## config.mk

```make
export PLATFORM = asap7
export DESIGN_NAME = bnn_neuron_accum_flat
export DESIGN_NICKNAME = d
export VERILOG_FILES = /design/src/rtl/bnn_neuron_accum_if.sv /design/src/rtl/bnn_neuron_accum.sv /design/src/flat_wrapper.sv
export SDC_FILE = /design/constraint.sdc
export NUM_CORES = 1
export LEC_CHECK = 0
export BUFFER_PORTS_ARGS = -buffer_cell BUFx2_ASAP7_75t_R
export CORE_MARGIN = 1
export CORE_UTILIZATION = 46
export CORNER = TC
export DETAILED_ROUTE_END_ITERATION = 8
export GPL_TIMING_DRIVEN = 0
export PLACE_DENSITY = 0.79
export SLEW_MARGIN = 20
export SYNTH_ARGS = -nofsm -noshare
export SYNTH_HDL_FRONTEND = slang
export SYNTH_SLANG_ARGS = --single-unit
```

## constraint.sdc

```tcl
# times in ps, capacitances in fF
create_clock -name clk -period 295 [get_ports clk]
set_input_delay 14.75 -clock clk [delete_from_list [all_inputs] [get_ports clk]]
set_output_delay 14.75 -clock clk [all_outputs]
set_load 5 [all_outputs]
```

## src/rtl/bnn_neuron_accum_if.sv

```systemverilog
// Beat stream in, neuron result out, between the fetch FSM and the activation store.
interface bnn_neuron_accum_if #(
  parameter int unsigned ACC_W = 12,
  parameter int unsigned IDX_W = 10
);
  logic             in_valid;
  logic             in_ready;
  logic             w_bit;
  logic             x_bit;
  logic             in_last;
  logic             out_valid;
  logic [ACC_W-1:0] acc_out;
  logic             act_out;
  logic             len_err;
  logic [IDX_W-1:0] neuron_idx;
  logic             layer_done;

  modport master (
    output in_valid, w_bit, x_bit, in_last,
    input  in_ready, out_valid, acc_out, act_out, len_err, neuron_idx, layer_done
  );

  modport slave (
    input  in_valid, w_bit, x_bit, in_last,
    output in_ready, out_valid, acc_out, act_out, len_err, neuron_idx, layer_done
  );
endinterface

```

## src/rtl/bnn_neuron_accum.sv

```systemverilog
// Binary neuron: XNOR-popcount over N_IN beats, then emits popcount, sign activation
// and length error, tracking the neuron index within the layer.
module bnn_neuron_accum #(
  parameter int unsigned N_IN   = 784,
  parameter int unsigned N_OUT  = 1024,
  parameter int unsigned ACC_W  = 12,
  parameter int unsigned IDX_W  = 10,
  parameter int unsigned THRESH = 392
) (
  input logic                clk,
  input logic                rst,
  bnn_neuron_accum_if.slave  bus
);
  localparam int unsigned CNT_W = $clog2(N_IN + 1);

  typedef enum logic [1:0] {IDLE, ACCUM, EMIT} state_t;

  state_t           state, state_nx;
  logic [ACC_W-1:0] acc, acc_nx, acc_sum, acc_out_nx;
  logic [CNT_W-1:0] beat_cnt, beat_cnt_nx;
  logic [IDX_W-1:0] idx_nx;
  logic             ready_nx, valid_nx, act_nx, len_err_nx, layer_done_nx;
  logic             accept, terminal, match;

  assign accept   = bus.in_valid & bus.in_ready;
  assign match    = ~(bus.w_bit ^ bus.x_bit);
  assign terminal = bus.in_last | (beat_cnt == CNT_W'(N_IN - 1));
  // Saturating add; only reachable with an undersized ACC_W.
  assign acc_sum  = (acc == '1) ? acc : acc + ACC_W'(match);

  // Next-state and next-output logic; result fields hold unless a neuron finishes.
  always_comb begin
    state_nx      = state;
    acc_nx        = acc;
    beat_cnt_nx   = beat_cnt;
    idx_nx        = bus.neuron_idx;
    valid_nx      = 1'b0;
    layer_done_nx = 1'b0;
    acc_out_nx    = bus.acc_out;
    act_nx        = bus.act_out;
    len_err_nx    = bus.len_err;
    case (state)
      IDLE, ACCUM: begin
        if (accept) begin
          if (terminal) begin
            state_nx      = EMIT;
            acc_nx        = '0;
            beat_cnt_nx   = '0;
            valid_nx      = 1'b1;
            acc_out_nx    = acc_sum;
            act_nx        = (acc_sum >= ACC_W'(THRESH));
            len_err_nx    = (beat_cnt != CNT_W'(N_IN - 1));
            layer_done_nx = (bus.neuron_idx == IDX_W'(N_OUT - 1));
          end else begin
            state_nx    = ACCUM;
            acc_nx      = acc_sum;
            beat_cnt_nx = beat_cnt + CNT_W'(1);
          end
        end
      end
      EMIT: begin
        state_nx = IDLE;
        idx_nx   = (bus.neuron_idx == IDX_W'(N_OUT - 1)) ? '0 : bus.neuron_idx + IDX_W'(1);
      end
      default: state_nx = IDLE;
    endcase
    ready_nx = (state_nx != EMIT);
  end

  always_ff @(posedge clk or posedge rst) begin
    if (rst) begin
      state          <= IDLE;
      acc            <= '0;
      beat_cnt       <= '0;
      bus.in_ready   <= 1'b0;
      bus.out_valid  <= 1'b0;
      bus.acc_out    <= '0;
      bus.act_out    <= 1'b0;
      bus.len_err    <= 1'b0;
      bus.neuron_idx <= '0;
      bus.layer_done <= 1'b0;
    end else begin
      state          <= state_nx;
      acc            <= acc_nx;
      beat_cnt       <= beat_cnt_nx;
      bus.in_ready   <= ready_nx;
      bus.out_valid  <= valid_nx;
      bus.acc_out    <= acc_out_nx;
      bus.act_out    <= act_nx;
      bus.len_err    <= len_err_nx;
      bus.neuron_idx <= idx_nx;
      bus.layer_done <= layer_done_nx;
    end
  end
endmodule

```

## src/flat_wrapper.sv

```systemverilog
// flat-port wrapper written by rule: the top's interface ports become plain ports
module bnn_neuron_accum_flat 
#(
  parameter int unsigned N_IN   = 784,
  parameter int unsigned N_OUT  = 1024,
  parameter int unsigned ACC_W  = 12,
  parameter int unsigned IDX_W  = 10,
  parameter int unsigned THRESH = 392
)
  (clk, rst, bus_in_valid, bus_w_bit, bus_x_bit, bus_in_last, bus_in_ready, bus_out_valid, bus_acc_out, bus_act_out, bus_len_err, bus_neuron_idx, bus_layer_done);
  bnn_neuron_accum_if #(.ACC_W(ACC_W), .IDX_W(IDX_W)) bus_i ();
  input logic clk;
  input logic rst;
  input wire logic [$bits(bus_i.in_valid)-1:0] bus_in_valid;
  input wire logic [$bits(bus_i.w_bit)-1:0] bus_w_bit;
  input wire logic [$bits(bus_i.x_bit)-1:0] bus_x_bit;
  input wire logic [$bits(bus_i.in_last)-1:0] bus_in_last;
  output wire logic [$bits(bus_i.in_ready)-1:0] bus_in_ready;
  output wire logic [$bits(bus_i.out_valid)-1:0] bus_out_valid;
  output wire logic [$bits(bus_i.acc_out)-1:0] bus_acc_out;
  output wire logic [$bits(bus_i.act_out)-1:0] bus_act_out;
  output wire logic [$bits(bus_i.len_err)-1:0] bus_len_err;
  output wire logic [$bits(bus_i.neuron_idx)-1:0] bus_neuron_idx;
  output wire logic [$bits(bus_i.layer_done)-1:0] bus_layer_done;
  assign bus_i.in_valid = bus_in_valid;
  assign bus_i.w_bit = bus_w_bit;
  assign bus_i.x_bit = bus_x_bit;
  assign bus_i.in_last = bus_in_last;
  assign bus_in_ready = bus_i.in_ready;
  assign bus_out_valid = bus_i.out_valid;
  assign bus_acc_out = bus_i.acc_out;
  assign bus_act_out = bus_i.act_out;
  assign bus_len_err = bus_i.len_err;
  assign bus_neuron_idx = bus_i.neuron_idx;
  assign bus_layer_done = bus_i.layer_done;
  bnn_neuron_accum #(.N_IN(N_IN), .N_OUT(N_OUT), .ACC_W(ACC_W), .IDX_W(IDX_W), .THRESH(THRESH)) u_core (.clk(clk), .rst(rst), .bus(bus_i));
endmodule
```

## asap7_excerpts/config.mk

```make
# From asap7/config.mk (excerpt)
# A value set with ?= is a default, which the design's own settings replace.
export DONT_USE_CELLS          = *x1p*_ASAP7* *xp*_ASAP7*
export DONT_USE_CELLS          += SDF* ICG*
export MIN_ROUTING_LAYER       ?= M2
export MIN_CLK_ROUTING_LAYER   ?= M4
export MAX_ROUTING_LAYER       ?= M7
```

## asap7_excerpts/tech.lef

```lef
# From asap7/lef/asap7_tech_1x_201209.lef (excerpt)
LAYER M2
  TYPE ROUTING ;
  DIRECTION HORIZONTAL ;
  WIDTH 0.018 ;
  PITCH 0.045 0.036 ;
END M2
LAYER M3
  TYPE ROUTING ;
  DIRECTION VERTICAL ;
  PITCH 0.036 ;
  WIDTH 0.018 ;
END M3
LAYER M4
  TYPE ROUTING ;
  DIRECTION HORIZONTAL ;
  PITCH 0.048 ;
  WIDTH 0.024 ;
END M4
LAYER M5
  TYPE ROUTING ;
  DIRECTION VERTICAL ;
  PITCH 0.048 ;
  WIDTH 0.024 ;
END M5
LAYER M6
  TYPE ROUTING ;
  DIRECTION HORIZONTAL ;
  PITCH 0.064 ;
  WIDTH 0.032 ;
END M6
LAYER M7
  TYPE ROUTING ;
  DIRECTION VERTICAL ;
  PITCH 0.064 ;
  WIDTH 0.032 ;
  TYPE ROUTING ;
  DIRECTION VERTICAL ;
END M7
# From asap7/lef/asap7sc7p5t_28_R_1x_220121a.lef (excerpt)
SITE asap7sc7p5t
  CLASS CORE ;
  SIZE 0.054 BY 0.270 ;
END asap7sc7p5t
```

## asap7_excerpts/setRC.tcl

```tcl
# From asap7/setRC.tcl (excerpt)
# kohm/um and fF/um, for estimates until the routed wires are extracted.
set_layer_rc -layer M2 -resistance 4.62311E-02 -capacitance 1.84542E-01
set_layer_rc -layer M3 -resistance 3.63251E-02 -capacitance 1.53955E-01
set_layer_rc -layer M4 -resistance 2.03083E-02 -capacitance 1.89434E-01
set_layer_rc -layer M5 -resistance 1.93005E-02 -capacitance 1.71593E-01
set_layer_rc -layer M6 -resistance 1.18619E-02 -capacitance 1.76146E-01
set_layer_rc -layer M7 -resistance 1.25311E-02 -capacitance 1.47030E-01
set_wire_rc -signal -resistance 3.23151E-02 -capacitance 1.73323E-01
set_wire_rc -clock -resistance 5.13971E-02 -capacitance 1.44549E-01
```

## asap7_excerpts/cells.lib

```liberty
/* Parts of the Liberty data used for synthesis and timing (excerpt, values as in the source). It
   holds, for a selection of cell families, the type with the most instances after synthesis. It
   also covers part of the worst setup path after synthesis. Some of that path's arcs have their
   delay table, in full. Further tables are examples, with their first few index points only. Units
   and nominal conditions, the same in each file, are given once. Everything else is left out. */
/* asap7/lib/NLDM/asap7sc7p5t_INVBUF_RVT_TT_nldm_220122.lib.gz */
library (asap7sc7p5t_INVBUF_RVT_TT_nldm_211120) {
  delay_model : table_lookup;
  capacitive_load_unit (1,ff);
  leakage_power_unit : "1pW";
  time_unit : "1ps";
  voltage_unit : "1V";
  nom_temperature : 25;
  nom_voltage : 0.7;
  operating_conditions (PVT_0P7V_25C) {
    process : 1;
    temperature : 25;
    voltage : 0.7;
  }
  lu_table_template (delay_template_7x7_x1) {
    variable_1 : input_net_transition;
    variable_2 : total_output_net_capacitance;
  }
  cell (BUFx6f_ASAP7_75t_R) {
    area : 0.1458;
    pin (Y) {
      direction : output;
      function : "A";
      timing () {
        related_pin : "A";
        timing_sense : positive_unate;
        timing_type : combinational;
        cell_fall (delay_template_7x7_x1) {
          index_1 ("5, 10, 20, 40, 80, 160, 320");
          index_2 ("2.88, 5.76, 11.52, 23.04, 46.08, 92.16, 184.32");
          values ( \
            "15.8558, 18.1043, 21.8641, 28.5753, 41.4033, 66.7055, 117.228", \
            "17.6858, 19.9362, 23.7036, 30.4251, 43.2495, 68.5685, 119.083", \
            "21.2604, 23.4789, 27.2467, 33.9522, 46.7578, 72.028, 122.543", \
            "27.2737, 29.6023, 33.501, 40.2615, 53.0502, 78.4474, 128.971", \
            "35.5785, 38.1133, 42.1747, 49.1103, 61.9839, 87.2891, 137.748", \
            "46.8189, 49.6562, 54.0969, 61.3466, 74.2953, 99.6163, 150.213", \
            "62.2754, 65.5446, 70.569, 78.3292, 91.6669, 116.761, 167" \
          );
        }
      }
    }
    pin (A) {
      direction : input;
      capacitance : 1.20287;
    }
  }
  cell (INVx1_ASAP7_75t_R) {
    area : 0.04374;
    leakage_power () {
      value : 51.1588;
    }
    pin (Y) {
      direction : output;
      function : "!A";
    }
    pin (A) {
      direction : input;
      capacitance : 0.619928;
    }
  }
}
/* asap7/lib/NLDM/asap7sc7p5t_SEQ_RVT_TT_nldm_220123.lib */
library (asap7sc7p5t_SEQ_RVT_TT_nldm_220123) {
  power_lut_template (passive_power_template_7x1) {
    variable_1 : input_transition_time;
  }
  cell (DFFASRHQNx1_ASAP7_75t_R) {
    area : 0.37908;
    leakage_power () {
      value : 288.555;
    }
    pin (QN) {
      direction : output;
      function : "IQN";
    }
    pin (CLK) {
      direction : input;
      capacitance : 0.462899;
      internal_power () {
        when : "(!D * !RESETN * !SETN * !QN)";
        rise_power (passive_power_template_7x1) {
          index_1 ("5, 10, 20");
          values ( \
            "0.267014, 0.264108, 0.259228" \
          );
        }
      }
    }
    pin (D) {
      direction : input;
      capacitance : 0.561679;
    }
    pin (RESETN) {
      direction : input;
      capacitance : 0.73979;
    }
    pin (SETN) {
      direction : input;
      capacitance : 1.07945;
    }
    ff (IQN,IQNN) {
      clear : "!SETN";
      clocked_on : "CLK";
      next_state : "!D";
      preset : "!RESETN";
    }
  }
}
/* asap7/lib/NLDM/asap7sc7p5t_SIMPLE_RVT_TT_nldm_211120.lib.gz */
library (asap7sc7p5t_SIMPLE_RVT_TT_nldm_211120) {
  lu_table_template (delay_template_7x7_x1) {
    variable_1 : input_net_transition;
    variable_2 : total_output_net_capacitance;
  }
  power_lut_template (power_template_7x7_x1) {
    variable_1 : input_transition_time;
    variable_2 : total_output_net_capacitance;
  }
  cell (NAND2x1_ASAP7_75t_R) {
    area : 0.08748;
    leakage_power () {
      value : 91.2355;
    }
    pin (Y) {
      direction : output;
      function : "(!A) + (!B)";
    }
    pin (A) {
      direction : input;
      capacitance : 0.990183;
    }
    pin (B) {
      direction : input;
      capacitance : 0.990331;
    }
  }
  cell (OR3x1_ASAP7_75t_R) {
    area : 0.08748;
    leakage_power () {
      value : 98.7865;
    }
    pin (Y) {
      direction : output;
      function : "(A) + (B) + (C)";
    }
    pin (A) {
      direction : input;
      capacitance : 0.591509;
    }
    pin (B) {
      direction : input;
      capacitance : 0.553062;
    }
    pin (C) {
      direction : input;
      capacitance : 0.553348;
    }
  }
  cell (OR5x1_ASAP7_75t_R) {
    area : 0.11664;
    pin (Y) {
      direction : output;
      function : "(A) + (B) + (C) + (D) + (E)";
      timing () {
        related_pin : "D";
        timing_sense : positive_unate;
        timing_type : combinational;
        cell_fall (delay_template_7x7_x1) {
          index_1 ("5, 10, 20, 40, 80, 160, 320");
          index_2 ("0.72, 1.44, 2.88, 5.76, 11.52, 23.04, 46.08");
          values ( \
            "44.6908, 49.2115, 56.4954, 68.3549, 88.8618, 127.063, 201.907", \
            "45.8259, 50.3696, 57.6235, 69.4994, 90.048, 128.197, 203.048", \
            "47.8468, 52.3726, 59.6515, 71.5095, 92.0576, 130.219, 205.047", \
            "51.3961, 55.9351, 63.1926, 75.0521, 95.6129, 133.757, 208.621", \
            "56.8545, 61.5112, 68.937, 80.9289, 101.544, 139.736, 214.59", \
            "64.6444, 69.4907, 77.1637, 89.4684, 110.467, 149.096, 224.027", \
            "76.0607, 81.3462, 89.5397, 102.439, 123.923, 162.694, 238.036" \
          );
        }
      }
    }
    pin (A) {
      direction : input;
      capacitance : 0.516661;
    }
    pin (B) {
      direction : input;
      capacitance : 0.469667;
    }
    pin (C) {
      direction : input;
      capacitance : 0.468006;
    }
    pin (D) {
      direction : input;
      capacitance : 0.468636;
    }
    pin (E) {
      direction : input;
      capacitance : 0.505944;
    }
  }
  cell (XNOR2x2_ASAP7_75t_R) {
    area : 0.16038;
    leakage_power () {
      value : 236.537;
    }
    pin (Y) {
      direction : output;
      function : "(A * B) + (!A * !B)";
      internal_power () {
        related_pin : "B";
        when : "!A";
        rise_power (power_template_7x7_x1) {
          index_1 ("5, 10");
          index_2 ("1.44, 2.88, 5.76");
          values ( \
            "0.489691, 0.497529, 0.505231", \
            "0.485732, 0.493245, 0.500665" \
          );
        }
      }
    }
    pin (A) {
      direction : input;
      capacitance : 0.972655;
    }
    pin (B) {
      direction : input;
      capacitance : 0.940348;
    }
  }
}
```

# Cells and area after synthesis, for the excerpt's cell types
[synth_cell_usage] cell_type="DFFASRHQNx1" count=50 total_area_um2=18.954
[synth_cell_usage] cell_type="INVx1" count=36 total_area_um2=1.575
[synth_cell_usage] cell_type="OR3x1" count=17 total_area_um2=1.487
[synth_cell_usage] cell_type="XNOR2x2" count=15 total_area_um2=2.406
[synth_cell_usage] cell_type="NAND2x1" count=14 total_area_um2=1.225
[synth_cell_usage] cell_type="OR5x1" count=3 total_area_um2=0.350
[synth_cell_usage] cell_type="BUFx6f" count=2 total_area_um2=0.292
[synth_cell_usage] cell_type="types not in the excerpt (23)" count=111 total_area_um2=11.824
[synth_cell_usage] cell_type="total" count=248 total_area_um2=38.112

# Slew, load and delay along the worst setup path after synthesis
# OpenSTA, ideal clock, no wires.
[synth_launch] kind="reg2reg" launch_clock_arrival_ps=0.0
[synth_arcs] cell_type="DFFASRHQNx1" arc="CLK to QN" edges="rise to rise" input_slew_ps=0.0 output_load_fF=2.76 arc_delay_ps=62.6
[synth_arcs] cell_type="INVx3" arc="A to Y" edges="rise to fall" input_slew_ps=38.2 output_load_fF=7.12 arc_delay_ps=21.4
[synth_arcs] cell_type="OR3x1" arc="A to Y" edges="fall to fall" input_slew_ps=24.5 output_load_fF=1.71 arc_delay_ps=35.6
[synth_arcs] cell_type="BUFx6f" arc="A to Y" edges="fall to fall" input_slew_ps=18.8 output_load_fF=6.44 arc_delay_ps=23.5
[synth_arcs] cell_type="OR5x1" arc="D to Y" edges="fall to fall" input_slew_ps=12.1 output_load_fF=2.88 arc_delay_ps=58.1
[synth_arcs] cell_type="OR3x1" arc="C to Y" edges="fall to fall" input_slew_ps=31.7 output_load_fF=1.51 arc_delay_ps=37.2
[synth_arcs] cell_type="XOR2x2" arc="B to Y" edges="fall to rise" input_slew_ps=17.7 output_load_fF=0.99 arc_delay_ps=35.7
[synth_arcs] cell_type="AND2x4" arc="B to Y" edges="rise to rise" input_slew_ps=10.8 output_load_fF=0.56 arc_delay_ps=17.6
[synth_path_end] arrival_ps=291.7 required_ps=276.5 slack_ps=-15.2

==> flow_summary.toml <==
[floorplan]
fp.dieArea_um2 = 123
start_util_pct = 47.1
die_w_um = 11.1
rows = 33
ios = 33
die_h_um = 11.1
core_um2 = 80.8

[power]
power_frac_clock_pct = 20.9
vdd_drop_max_uv = 3140
power.total_w = 0.000464
power_frac_comb_pct = 35.7
p_sw_w = 0.000182
power_density_nw_per_um2 = 9480
p_sw_share_pct = 39.3
p_leak_nw = 38.6
p_int_w = 0.000282
p_seq_share_pct = 43.4

[logic_synthesis]
synthCells = 248
ys_top_cells_by_area = "DFFASRHQNx1 50%, XNOR2x2 6.3%, INVx1 4.1%"
synth.avg_cell_area_um2 = 0.154
syn-cell-area_um2 = 38.1
yosysUniqueCellTypes = 30
ys_seq_area_share_pct = 49.7
synth-seq-cells = 50
synth_top_area_share_pct = 49.7
yosysWarnings = 1
synth_top_cell_by_area = "DFFASRHQNx1"

[critical_path]
crit_fanout = 5
crit_slowest_cell = "DFFASRHQNx1"
arrival_ps = 329
startpoint_type = "flop"
endpoint_kind = "flop"
critical-path-max-stage-delay_ps = 71
critPathKind = "flop to flop"
required_ps = 335
path_cells = "OR4x2, OR3x1, OR2x2, XNOR2x2, AND2x2, OAI22x1"

[final_layout]
num-nets-final = 379
diodes = 0
mostFrequentLayoutCells = "50 x DFFASRHQNx1, 50 x TIEHIx1, 45 x BUFx2"
drive_gt1_share_pct = 37.7
fin_cells = 440
area_delta_synth_final_pct = 28.5

[routing]
num_vias = 2742
wl_m3_um = 368
wl_m2_um = 263
wl_m4_um = 58
drt-vias-per-instance = 6.23
drc_errors = 0
drt-pass1-iter-count = 2
wirelength_um = 703
drt_first_iter_violations = 72
drt.antenna.violating_nets = 0
wl_per_cell_um = 1.60

[timing]
min_period_over_period_pct = 98.0
hold_viol = 0
fin_ws_ps = 5.87
setup_viol = 0
report.final.slew_viol_count = 0
min_period_ps = 289
finClkSkew_ps = 7.90
setup_tns_ps = 0
max_slew_margin_pct = 79.9
worst_pin_slew_ps = 64.3
rsz0062_at_grt = "true"
clock.fmax_ghz = 3.46

[cts]
cts_sinks = 50
clk_latency_ps = 60
clockRootBuffer = "BUFx2"
clk_pin_slew_worst_paths_ps = 49
cts-buffers-inserted = 5
clk_path_buf_depth = 2
cts_tree = "built"
h-tree-depth = 2

[grt]
grt-ovfl-total = 0
grt_max_degree = 27
grt_use_total_pct = 7.32
grt_first_pass_wirelength_um = 1190
grt_pass1_vias = 2586

[placed_design]
place.gp.congestion = 0.519
io_buffers = 32
dp_slack_ps = -15.1
hpwl_um = 489
dp_cells = 397

[worst_hold_path]
hp-class = "primary input to flop"

[status]
outcome = "finished clean"

[flow_run]
drv_cap = 0
## cells in the mapped netlist
master / count
AND4x1: 1
OAI21x1: 6
OR4x1: 9
AND2x4: 1
AND3x1: 11
NAND2x1: 14
OA21x2: 11
TIEHIx1: 1
AND5x1: 1
OR5x1: 3
AND2x2: 8
NOR3x1: 2
OR3x1: 17
OAI22x1: 10
BUFx6f: 2
XNOR2x2: 15
BUFx12f: 1
AOI22x1: 1
AO21x1: 7
AOI21x1: 11
NOR2x1: 7
XOR2x2: 2
OR2x2: 9
INVx1: 36
BUFx2: 4
OA31x2: 1
BUFx3: 1
OA211x2: 4
DFFASRHQNx1: 50
INVx3: 2
## layer usage
layer  vias up  global-route usage, %  part of all wire [%]
M1        1025                      -                     -
M2        1559                   16.5                    37
M3         140                   15.5                    52
M4          18                   1.94                   8.3
M5           0                   1.54                   1.7
M6           0                      0                     0
M7           -                      0                     0
## worst paths after layout
kind | from | to | slack, ps | cells past startpoint
worst min-delay path | bus_in_last | u_core.bus.len_err | 3 | 4
worst max-delay path | u_core.acc[4] | u_core.acc[10] | 6 | 6
max in group asynchronous | rst | u_core.bus.acc_out[0] | 259 | 5
min in group asynchronous | rst | u_core.beat_cnt[6] | 3 | 5
worst min register to register | u_core.bus.acc_out[1] | u_core.bus.acc_out[1] | 55 | 1
worst max register to register | u_core.acc[4] | u_core.acc[10] | 6 | 6
## cells by family (layout without fill, tap and decap cells)
kind of cell           Yosys count  after routing  synth area share [%]
buffers and inverters           46            123                  6.96
flip-flops                      50             50                  49.7
AND/OR/NAND/NOR                 83             83                  20.3
other                            1             50                 0.115
AO/OA/AOI/OAI                   51             51                  15.8
XOR/XNOR                        17             17                  7.15
## critical path: cells and delay by family, from the launching register on
| kind | cells | cell delay [ps] |
|---|---|---|
| AOI/OAI and AO/OA | 1 | 13 |
| xor gates and xnor gates | 1 | 29 |
| and+or+nand+nor | 4 | 157 |
| DFF | 1 | 70 |
## power by group through the flow
stage | Clock [W] | Combinational [W] | Sequential, W
after floorplan | 0 | 0.000117 | 0.000208
after global placement | 0 | 0.000146 | 0.000211
after detailed placement | 0 | 0.000150 | 0.000212
after CTS | 0.0000986 | 0.000161 | 0.000203
after global routing | 0.000104 | 0.000174 | 0.000204
final | 0.0000971 | 0.000166 | 0.000201
## flip-flops by register name, indices dropped and copies added, names as in the netlist, 10 cells and up
register               count
u_core.acc                12
u_core.beat_cnt           10
u_core.bus.acc_out        12
u_core.bus.neuron_idx     10
## area by class of cell
cell class	count	area [um2]
Multi-Input combinational cell	151	16.5
Buffer	8	0.933
Clock inverter	2	0.146
Fill cell	435	31.9
Tie cell	50	2.19
Inverter	38	1.75
Timing Repair Buffer	69	6.04
Tap cell	66	1.92
Clock buffer	6	0.539
Sequential cell	50	19.0
## metrics by stage
step | util (%) | cell area, um2 | hold slack, ps
3_3_place_gp | 55.1 | 44.5 | 57.4
4_1_cts | 59.3 | 47.9 | 1.84
3_5_place_dp | 55.8 | 45.1 | 21.7
2_1_floorplan | - | 40.3 | 40.8
5_1_grt | 60.6 | 49.0 | 0.794
6_report | 60.6 | 49.0 | 2.65
## repair_timing
action,CTS,global route
setup buffers,20,11
hold endpoints to repair,51,0
pin swaps,6,7
resized for setup,0,3
endpoints found under the setup margin,12,19
hold buffers,4,0
Note: power is estimated with default switching activity, not from simulation.
